==> config.mk <==
export PLATFORM = ihp-sg13g2
export DESIGN_NAME = serial_addsub_flat
export DESIGN_NICKNAME = d
export VERILOG_FILES = /design/src/rtl/serial_addsub_if.sv /design/src/rtl/serial_addsub.sv /design/src/flat_wrapper.sv
export SDC_FILE = /design/constraint.sdc
export NUM_CORES = 1
export LEC_CHECK = 0
export BUFFER_PORTS_ARGS = -buffer_cell sg13g2_buf_4
export CAP_MARGIN = 20
export CORE_MARGIN = 24
export CORE_UTILIZATION = 35
export CTS_CLUSTER_DIAMETER = 80
export DETAILED_ROUTE_END_ITERATION = 16
export PLACE_DENSITY = 0.66
export SLEW_MARGIN = 20
export SYNTH_ARGS = -nofsm -noshare
export SYNTH_HDL_FRONTEND = slang
export SYNTH_SLANG_ARGS = --single-unit
export TNS_END_PERCENT = 1
==> constraint.sdc <==
create_clock -name clk -period 0.9 [get_ports clk]
set_input_delay 0.18 -clock clk [delete_from_list [all_inputs] [get_ports clk]]
set_output_delay 0.18 -clock clk [all_outputs]
set_load 0.01 [all_outputs]
==> src/rtl/serial_addsub_if.sv <==
// Start/busy/done handshake and operand/result bundle for serial_addsub.
// The master side issues operations; the slave side is the arithmetic unit.
interface serial_addsub_if #(
   parameter int unsigned WIDTH = 8
);
   logic             start;
   logic             mode;
   logic [WIDTH-1:0] a;
   logic [WIDTH-1:0] b;
   logic             busy;
   logic             done;
   logic [WIDTH-1:0] result;
   logic             cb;
   logic             ovf;

   modport master (
      output start, mode, a, b,
      input  busy, done, result, cb, ovf
   );

   modport slave (
      input  start, mode, a, b,
      output busy, done, result, cb, ovf
   );
endinterface

==> src/rtl/serial_addsub.sv <==
// Bit-serial add/subtract: one full-add/full-subtract cell, LSB first, one bit per clock.
// Result, carry/borrow-out and signed overflow are registered and held until the next completion.
module serial_addsub #(
   parameter int unsigned WIDTH = 8
) (
   input logic           clk,
   input logic           rst_n,
   serial_addsub_if.slave bus
);
   localparam int unsigned CntW = $clog2(WIDTH) + 1;

   typedef enum logic [1:0] {StIdle, StRun, StDone} state_e;

   state_e           state_q;
   logic [CntW-1:0]  cnt_q;
   logic [WIDTH-1:0] a_sh_q;
   logic [WIDTH-1:0] b_sh_q;
   logic [WIDTH-1:0] work_q;
   logic             mode_q;
   logic             c_q;
   logic             a_msb_q;
   logic             b_msb_q;
   logic             busy_q;
   logic             done_q;
   logic [WIDTH-1:0] result_q;
   logic             cb_q;
   logic             ovf_q;

   logic             ai;
   logic             bi;
   logic             bit_out;
   logic             c_next;
   logic             ovf_next;
   logic [WIDTH-1:0] work_next;

   // Single shared cell: mode picks carry (add) or borrow (subtract) propagation.
   always_comb begin
      ai        = a_sh_q[0];
      bi        = b_sh_q[0];
      bit_out   = ai ^ bi ^ c_q;
      c_next    = mode_q ? ((ai & bi) | (c_q & (ai ^ bi)))
                         : ((~ai & bi) | (~(ai ^ bi) & c_q));
      work_next = {bit_out, work_q[WIDTH-1:1]};
      if (mode_q) begin
         ovf_next = (a_msb_q == b_msb_q) & (bit_out != a_msb_q);
      end else begin
         ovf_next = (a_msb_q != b_msb_q) & (bit_out != a_msb_q);
      end
   end

   always_ff @(posedge clk) begin
      if (!rst_n) begin
         state_q  <= StIdle;
         cnt_q    <= '0;
         a_sh_q   <= '0;
         b_sh_q   <= '0;
         work_q   <= '0;
         mode_q   <= 1'b0;
         c_q      <= 1'b0;
         a_msb_q  <= 1'b0;
         b_msb_q  <= 1'b0;
         busy_q   <= 1'b0;
         done_q   <= 1'b0;
         result_q <= '0;
         cb_q     <= 1'b0;
         ovf_q    <= 1'b0;
      end else begin
         unique case (state_q)
            StIdle: begin
               if (bus.start) begin
                  a_sh_q  <= bus.a;
                  b_sh_q  <= bus.b;
                  mode_q  <= bus.mode;
                  a_msb_q <= bus.a[WIDTH-1];
                  b_msb_q <= bus.b[WIDTH-1];
                  work_q  <= '0;
                  c_q     <= 1'b0;
                  cnt_q   <= '0;
                  busy_q  <= 1'b1;
                  state_q <= StRun;
               end
            end
            StRun: begin
               a_sh_q <= a_sh_q >> 1;
               b_sh_q <= b_sh_q >> 1;
               work_q <= work_next;
               c_q    <= c_next;
               cnt_q  <= cnt_q + CntW'(1);
               if (cnt_q == CntW'(WIDTH - 1)) begin
                  result_q <= work_next;
                  cb_q     <= c_next;
                  ovf_q    <= ovf_next;
                  busy_q   <= 1'b0;
                  done_q   <= 1'b1;
                  state_q  <= StDone;
               end
            end
            StDone: begin
               done_q  <= 1'b0;
               state_q <= StIdle;
            end
            default: begin
               busy_q  <= 1'b0;
               done_q  <= 1'b0;
               state_q <= StIdle;
            end
         endcase
      end
   end

   assign bus.busy   = busy_q;
   assign bus.done   = done_q;
   assign bus.result = result_q;
   assign bus.cb     = cb_q;
   assign bus.ovf    = ovf_q;
endmodule
==> src/flat_wrapper.sv <==
// flat-port wrapper written by rule: the top's interface ports become plain ports
module serial_addsub_flat 
#(
   parameter int unsigned WIDTH = 8
)
  (clk, rst_n, bus_start, bus_mode, bus_a, bus_b, bus_busy, bus_done, bus_result, bus_cb, bus_ovf);
  serial_addsub_if #(.WIDTH(WIDTH)) bus_i ();
  input logic clk;
  input logic rst_n;
  input wire logic [$bits(bus_i.start)-1:0] bus_start;
  input wire logic [$bits(bus_i.mode)-1:0] bus_mode;
  input wire logic [$bits(bus_i.a)-1:0] bus_a;
  input wire logic [$bits(bus_i.b)-1:0] bus_b;
  output wire logic [$bits(bus_i.busy)-1:0] bus_busy;
  output wire logic [$bits(bus_i.done)-1:0] bus_done;
  output wire logic [$bits(bus_i.result)-1:0] bus_result;
  output wire logic [$bits(bus_i.cb)-1:0] bus_cb;
  output wire logic [$bits(bus_i.ovf)-1:0] bus_ovf;
  assign bus_i.start = bus_start;
  assign bus_i.mode = bus_mode;
  assign bus_i.a = bus_a;
  assign bus_i.b = bus_b;
  assign bus_busy = bus_i.busy;
  assign bus_done = bus_i.done;
  assign bus_result = bus_i.result;
  assign bus_cb = bus_i.cb;
  assign bus_ovf = bus_i.ovf;
  serial_addsub #(.WIDTH(WIDTH)) u_core (.clk(clk), .rst_n(rst_n), .bus(bus_i));
endmodule
Word level (Yosys, flattened, before mapping). Index checks and enable logic that the tools add are counted.

Add/sub/neg operators: 1. Equality and inequality tests: 8. Muxes and demuxes: 20. Bitwise logic cells: 14. Reduce and logical (&&, ||, !) cells: 8.

Operators with widths (count): 8-bit case mux with 2 select lines (3); 8-bit two-way mux (3); 2-bit AND reduction (5); 4-bit case mux with 2 select lines (1); 1-bit bitwise AND (6); 1-bit two-way mux (6); 4-bit by 1-bit adder with 4-bit output (second input constant) (1); 4-bit by 3-bit == test with 1-bit output (second input constant) (1); 2-bit two-way mux (2); 4-bit two-way mux (1); 1-bit NOT (4); 1-bit case mux with 2 select lines (2); 2-bit case mux with 2 select lines (1); 1-bit case mux with 3 select lines (1); 3-bit AND reduction (1); 2-bit by 1-bit == test with 1-bit output (second input constant) (1); 2-bit == test (second input constant) (1); 2-bit zero test (1); 1-bit inequality test (2); 2-bit by 1-bit inequality test with 1-bit output (second input constant) (1); 2-bit inequality test (second input constant) (1); 1-bit OR (2); 2-bit nonzero test (1); 1-bit XOR (2); 1-bit == test (1).

Flip-flop bits (word level): 46. Output and inout port bits: 12. Word-level logic and storage cells: 65.

Depth between registers and ports, before layout. Gate-level depths: netlist of the first run.

Depth in word-level cells: 6. Mapped depth: 6. Depth with buffers taken out: 4.

Least setup slack after synthesis of the first run. No wires, ideal clock.

Path type: register to register. Start: register u_core.state_q[1]. End: register u_core.result_q[0] (netlist: u_core.bus.result[0]). Library setup time: 126 ps. Arrival time: 815 ps. Path slack: -41 ps. Stages on the path, launching flop included: 7. Path buffers: 2. Period minus slack after synthesis: 941 ps. Cell sequence: dfrbpq_1 > nand2b_1 > buf_4 > nor3_2 > buf_8 > nand2b_1 > a21oi_1.

Word-level cells in the longest chain between the ends: 2.

Ends and longest elaborated chain: from (decl) (RTL line serial_addsub.sv:14) `state_e state_q;`; from (signal assigned) (RTL line serial_addsub.sv:53) `state_q <= StIdle;`; from (signal assigned) (RTL line serial_addsub.sv:80) `state_q <= StRun;`; from (signal assigned) (RTL line serial_addsub.sv:95) `state_q <= StDone;`; 2-bit by 1-bit == test with 1-bit output (RTL line serial_addsub.sv:68) `unique case (state_q)`; 2-bit AND reduction (no line); to (signal assigned) (RTL line serial_addsub.sv:90) `result_q <= work_next;`; to (decl) (RTL line serial_addsub.sv:25) `logic [WIDTH-1:0] result_q;`.

No other way between the ends. A chain may end at the register's enable or synchronous reset.

Worst setup path in the final report of the first run.
Start: register u_core.state_q[1]. End: register u_core.cb_q (netlist: u_core.bus.cb).

Word-level cells in the longest chain between the ends: 2.

Ends and longest elaborated chain: 2-bit by 1-bit == test with 1-bit output (RTL line serial_addsub.sv:68); 2-bit AND reduction (no line); to (signal assigned) (RTL line serial_addsub.sv:91) `cb_q <= c_next;`; to (decl) (RTL line serial_addsub.sv:26) `logic cb_q;`.

No other way between the ends.

==> results of run 1 <==
-- sequential cells by signal, indices dropped and copies added (netlist names), 2 cells and up --
register,flops
u_core.a_sh_q,8
u_core.b_sh_q,8
u_core.bus.result,8
u_core.cnt_q,4
u_core.state_q,2
u_core.work_q,7
-- cells by family (layout without fill, tap and decap cells) --
family	count (synthesis)	in the layout
flops	45	45
buf+inv	19	91
compound gates	34	34
other cells	1	45
simple gates	99	99
mux	18	18
xor+xnor	4	4
-- synth_stat cells, drive strengths merged (2+ instances only) --
| cell type | n |
|---|---|
| a221oi | 2 |
| nand2b | 11 |
| nor3 | 16 |
| a22oi | 10 |
| nand2 | 12 |
| and2 | 6 |
| xnor2 | 4 |
| buf | 15 |
| mux2 | 18 |
| nor2b | 15 |
| nor2 | 32 |
| a21oi | 13 |
| nand3 | 2 |
| inv | 4 |
| or2 | 2 |
| o21ai | 8 |
| dfrbpq | 45 |
-- final timing paths --
path	cells after the start	slack, ps	to
worst max-delay path	6	0.8	u_core.bus.cb$_SDFFE_PN0P_
worst min-delay path	3	150	u_core.a_sh_q[7]$_SDFFE_PN0P_
worst min register to register	2	300	u_core.b_sh_q[3]$_SDFFE_PN0P_
worst max register to register	6	0.8	u_core.bus.cb$_SDFFE_PN0P_
-- critical path: stages, from the launching register on --
cell and delay (ps):
dfrbpq_2 190, nand2b_2 140, nor3_2 120, buf_8 120, buf_8 70, o21ai_1 60
a21oi_1 70
-- through the flow --
step                area, µm²  cells  power [mW]
detailed placement       4988    318       3.231
floorplan                4295    264       3.086
CTS                      5249    336       4.126
finish                   5307    336       4.096
global placement         4988    318       3.222
global route             5307    336       4.258
-- power groups by stage --
stage | sequential [mW] | combinational (mW) | clock, mW
4_1_cts | 2.82 | 0.375 | 0.929
2_1_floorplan | 2.85 | 0.231 | 0
3_5_place_dp | 2.86 | 0.369 | 0
3_3_place_gp | 2.86 | 0.363 | 0
5_1_grt | 2.83 | 0.424 | 1.01
6_report | 2.82 | 0.384 | 0.889
-- final cells by class --
| cell class | count | share of cell area, % |
|---|---|---|
| clock inverter | 3 | 0.3077 |
| multi-input combinational | 155 | 30.56 |
| inverter | 4 | 0.4444 |
| timing repair buffer | 71 | 17.88 |
| sequential | 45 | 41.64 |
| clock buffer | 13 | 3.009 |
| tie | 45 | 6.154 |
-- layer usage --
metal	vias up	part of all wire, %
Metal3	9	44
Metal4	0	0.58
Metal5	-	0
Metal1	964	-
Metal2	687	55
-- what timing repair did --
item,CTS,global route
cloned,0,0
hold buffers,0,0
resized for setup,10,10
endpoints found under the setup margin,24,42
setup buffers,2,0
pin swaps,3,3
==> impl_metrics.env, run 1 <==
export IMPL_crit_type="flop to flop"
export IMPL_ys_seq_area_share_pct=55.54
export IMPL_rsz0062_at_grt="true"
export IMPL_finalSetupViolCount=0
export IMPL_synth_mux_area_share_pct=8.227
export IMPL_synth_top_cell_area_share_pct=55.54
export IMPL_status="finished clean"
export IMPL_p_int_mw=3.433
export IMPL_drv_fanout=0
export IMPL_vias=1660
export IMPL_overflow=0
export IMPL_layout_commonest_cell="tiehi"
export IMPL_nWellTaps=0
export IMPL_synth_xor_area_share_pct=1.463
export IMPL_busiest_layer="Metal2"
export IMPL_core_um2=10830
export IMPL_grt_total_usage_pct=4.066
export IMPL_drive_above_1_share_pct=22.32
export IMPL_worstPathRequired_ps=1010
export IMPL_worstMarginPinSlew_ps=182.7
export IMPL_port_buffers=31
export IMPL_grtUsagemetal2_pct=10.33
export IMPL_min_period_over_period_pct=99.91
export IMPL_final_cell_mix="tiehi (45), buf_4 (42), dfrbpq_1 (42)"
export IMPL_ys_warn_count=1
export IMPL_drv_slew=0
export IMPL_cts_tree="done"
export IMPL_multi_input_area_um2=1622
export IMPL_num_rows=27
export IMPL_metal3_usage_pct=6.380
export IMPL_power_share_switching_pct=16.16
export IMPL_startpoint="u_core.state_q[1]$_SDFFE_PN0P_"
export IMPL_wl_metal2_mm=3.688
export IMPL_cts_sinks=45
export IMPL_power_density_nw_per_um2=771.8
export IMPL_yosys_area_top_type="dfrbpq_1"
export IMPL_slew_headroom_pct=92.72
export IMPL_routedWlPerCell_um=19.93
export IMPL_hold_viol_final=0
export IMPL_cts_max_path_buffers=2
export IMPL_root_buffer="buf_4"
export IMPL_seq_area_um2=2210
export IMPL_r2r_start="u_core.state_q[1]$_SDFFE_PN0P_"
export IMPL_fin_crit_ps=899.2
export IMPL_viasPerCell=4.940
export IMPL_drv_cap=0
export IMPL_grt_pass1_wl_mm=10.91
export IMPL_synth_comb_area_leader="simple AND/OR/NAND/NOR gates"
export IMPL_hpwl_mm=5.272
export IMPL_min_path_type="primary input to flop"
export IMPL_min_delay_start="bus_a[7]"
export IMPL_grt_max_degree=9
export IMPL_clk_pin_slew_worst_paths_ps=50
export IMPL_wl_metal3_mm=2.968
export IMPL_drt_iter0_drc=48
export IMPL_final_net_count=351
export IMPL_p_switching_mw=0.6620
export IMPL_fp_dieH_um=154.5
export IMPL_drc=0
export IMPL_pin_count=32
export IMPL_setup_ws_ps=0.8169
export IMPL_netlist_area_um2=3970
export IMPL_fillCellCount=648
export IMPL_synth_simple_area_share_pct=21.48
export IMPL_synth_cells=220
export IMPL_grt_pass1_vias=1768
export IMPL_numCtsBuffers=9
export IMPL_htree_levels=3
export IMPL_leakage_nw=373.0
export IMPL_irDropWorstVdd_v=0.007836
export IMPL_avgSynthCellArea_um2=18.05
export IMPL_ant_nets=0
export IMPL_clk_latency_ps=230
export IMPL_power_share_sequential_pct=68.9
export IMPL_fin_util_pct=49.02
export IMPL_clockPowerShare_pct=21.7
export IMPL_synth_seq_cells=45
export IMPL_synth_area_leaders="dfrbpq_1 (56%), mux2_1 (8.2%), nor2_1 (5.9%)"
export IMPL_initial_core_util_pct=36.67
export IMPL_cp_start_kind="flop"
export IMPL_yosysUniqueCellTypes=27
export IMPL_worstPathArrival_ps=1000
export IMPL_dr_wl_metal4_um=39
export IMPL_fin_setup_tns_ps=0
export IMPL_fin_hold_ws_ps=145.6
export IMPL_diodes=0
export IMPL_cp_max_fo=8
export IMPL_dr_pass1_iters=4
export IMPL_synth_flop_cell="dfrbpq_1"
export IMPL_synth_compound_area_share_pct=8.584
export IMPL_die_x_um=154.5
export IMPL_drt_total_wl_mm=6.695
export IMPL_synthToLayoutAreaGrowth_pct=33.68
export IMPL_metal4_usage_pct=0
export IMPL_dpl_worst_slack_ps=-27.04
export IMPL_fmax_mhz=1112
export IMPL_antenna_found_initial=0
export IMPL_crit_path_end_kind="flop"
export IMPL_skew_ps=5.701
export IMPL_gp_congestion=0.4853
export IMPL_comb_power_share_pct=9.4
export IMPL_dieArea_um2=23870
Power figures use the tool's default switching activity.
==> run 2, diff against run 1 <==
--- a/config.mk
+++ b/config.mk
@@ -11,7 +11,7 @@
 export CORE_UTILIZATION = 35
 export CTS_CLUSTER_DIAMETER = 80
 export DETAILED_ROUTE_END_ITERATION = 16
-export PLACE_DENSITY = 0.66
+export PLACE_DENSITY = 0.62
 export SLEW_MARGIN = 20
 export SYNTH_ARGS = -nofsm -noshare
 export SYNTH_HDL_FRONTEND = slang
==> run 2 against run 1 <==
Against the previous run:
- the flow now finishes with violations (negative setup slack)
- clock power down 1%
- power down 0.57%
- clock skew up 2.7 ps
- critical endpoint is now u_core.bus.result[1]$_SDFFE_PN0P_
==> impl_metrics.env, run 2 (same netlist as run 1, synthesis figures left out) <==
export IMPL_grt_max_degree=9
export IMPL_routedWlPerCell_um=19.73
export IMPL_cp_max_fo=7
export IMPL_setup_ws_ps=-6.559
export IMPL_finalSetupViolCount=5
export IMPL_fp_dieH_um=154.5
export IMPL_grt_total_usage_pct=4.116
export IMPL_diodes=0
export IMPL_power_density_nw_per_um2=785.9
export IMPL_drv_cap=0
export IMPL_r2r_end="u_core.bus.result[1]$_SDFFE_PN0P_"
export IMPL_min_period_over_period_pct=100.7
export IMPL_fin_hold_ws_ps=131.4
export IMPL_numCtsBuffers=9
export IMPL_r2r_start="u_core.cnt_q[0]$_SDFFE_PN0P_"
export IMPL_drive_above_1_share_pct=21.92
export IMPL_synthToLayoutAreaGrowth_pct=30.53
export IMPL_min_path_type="primary input to flop"
export IMPL_r2r_slack_ps=-7
export IMPL_whs_endpoint="u_core.a_sh_q[7]$_SDFFE_PN0P_"
export IMPL_viasPerCell=4.907
export IMPL_worstMarginPinSlew_ps=165.7
export IMPL_grt_pass1_wl_mm=10.95
export IMPL_cts_tree="done"
export IMPL_drt_total_wl_mm=6.570
export IMPL_final_cell_mix="tiehi (45), buf_4 (42), dfrbpq_1 (42)"
export IMPL_dieArea_um2=23870
export IMPL_die_x_um=154.5
export IMPL_holdPathStages=3
export IMPL_fin_crit_ps=906.6
export IMPL_htree_levels=3
export IMPL_multi_input_area_um2=1597
export IMPL_gp_congestion=0.4877
export IMPL_layout_commonest_cell="tiehi"
export IMPL_power_mw=4.073
export IMPL_nWellTaps=0
export IMPL_fin_util_pct=47.86
export IMPL_final_net_count=348
export IMPL_grt_pass1_vias=1784
export IMPL_ant_nets=0
export IMPL_crit_type="flop to flop"
export IMPL_antenna_found_initial=0
export IMPL_clk_pin_slew_worst_paths_ps=50
export IMPL_drt_iter0_drc=102
export IMPL_clk_latency_ps=230
export IMPL_drc=0
export IMPL_dr_pass1_iters=4
export IMPL_port_buffers=31
export IMPL_worstPathRequired_ps=1010
export IMPL_status="finished, violations left"
export IMPL_min_delay_start="bus_a[7]"
export IMPL_num_rows=27
export IMPL_initial_core_util_pct=36.67
export IMPL_vias=1634
export IMPL_drv_slew=0
export IMPL_violations="negative setup slack"
export IMPL_slew_headroom_pct=93.39
export IMPL_rsz0062_at_grt="true"
export IMPL_r2r_cells=6
export IMPL_irDropWorstVdd_v=0.005248
export IMPL_fmax_mhz=1103
export IMPL_hold_viol_final=0
export IMPL_skew_ps=8.398
export IMPL_root_buffer="buf_4"
export IMPL_hpwl_mm=5.112
export IMPL_cts_max_path_buffers=2
export IMPL_crit_path_end_kind="flop"
export IMPL_pin_count=32
export IMPL_worstPathArrival_ps=1010
export IMPL_seq_area_um2=2210
export IMPL_leakage_nw=372.0
export IMPL_overflow=0
export IMPL_cts_sinks=45
export IMPL_drv_fanout=0
export IMPL_fillCellCount=688
export IMPL_core_um2=10830
export IMPL_cp_start_kind="flop"
run 2: per-stage QoR:
stage / cells / instance area (µm²) / setup slack, ps / TNS (ps)
CTS: 331 / 5144 / -9.265 / -17.74
global route: 333 / 5182 / -82.03 / -1994
finish: 333 / 5182 / -6.559 / -15.72
detailed placement: 312 / 4935 / -69.95 / -750.9
global placement: 312 / 4935 / -15.99 / -82.21
floorplan: 264 / 4295 / -0.4743 / -2.371
run 2: what timing repair did:
item                       CTS  global route
hold buffers                 0             0
setup endpoints to repair   16            39
setup buffers                4             2
pin swaps                    3             4
gates cloned                 0             0
gates resized for setup      3             8
run 2: worst max path at each step:
| stage | startpoint | to | slack (ps) | depth (start not counted) |
|---|---|---|---|---|
| final | u_core.cnt_q[0]$_SDFFE_PN0P_ | u_core.bus.result[1]$_SDFFE_PN0P_ | -7 | 6 |
| after global routing | u_core.cnt_q[0]$_SDFFE_PN0P_ | u_core.bus.result[1]$_SDFFE_PN0P_ | -80 | 6 |
| after CTS | u_core.state_q[1]$_SDFFE_PN0P_ | u_core.a_sh_q[5]$_SDFFE_PN0P_ | -9 | 6 |
| after detailed placement | bus_start | u_core.b_sh_q[2]$_SDFFE_PN0P_ | -70 | 6 |
| after global placement | bus_start | u_core.b_sh_q[2]$_SDFFE_PN0P_ | -20 | 6 |
| after floorplan | u_core.state_q[1]$_SDFFE_PN0P_ | u_core.bus.result[0]$_SDFFE_PN0P_ | -0.5 | 6 |
run 2: where the power goes:
part	switching, mW	internal (mW)
sequential	0.0332	2.79
combinational	0.162	0.206
clock	0.451	0.427
run 2: per-layer routing:
layer / vias to the layer above / global-route usage, % / routed length (µm)
Metal1: 956 / - / -
Metal5: - / 0 / 0
Metal3: 8 / 6.439 / 2820
Metal4: 0 / 0 / 29
Metal2: 670 / 10.48 / 3720
run 2: area by class of cell:
type	count	share of cell area [%]
Sequential cell	45	42.65
Multi-Input combinational cell	155	30.81
Timing Repair Buffer	68	16.39
Tie cell	45	6.303
Clock buffer	13	3.081
Inverter	4	0.4552
Clock inverter	3	0.3151
run 2: worst max-delay path: stages (launching register included):
cell and delay, ps:
dfrbpq_2 190, nand3_1 110, nor3_2 150, buf_8 120, buf_2 80, nand2b_1 70
a21oi_1 60
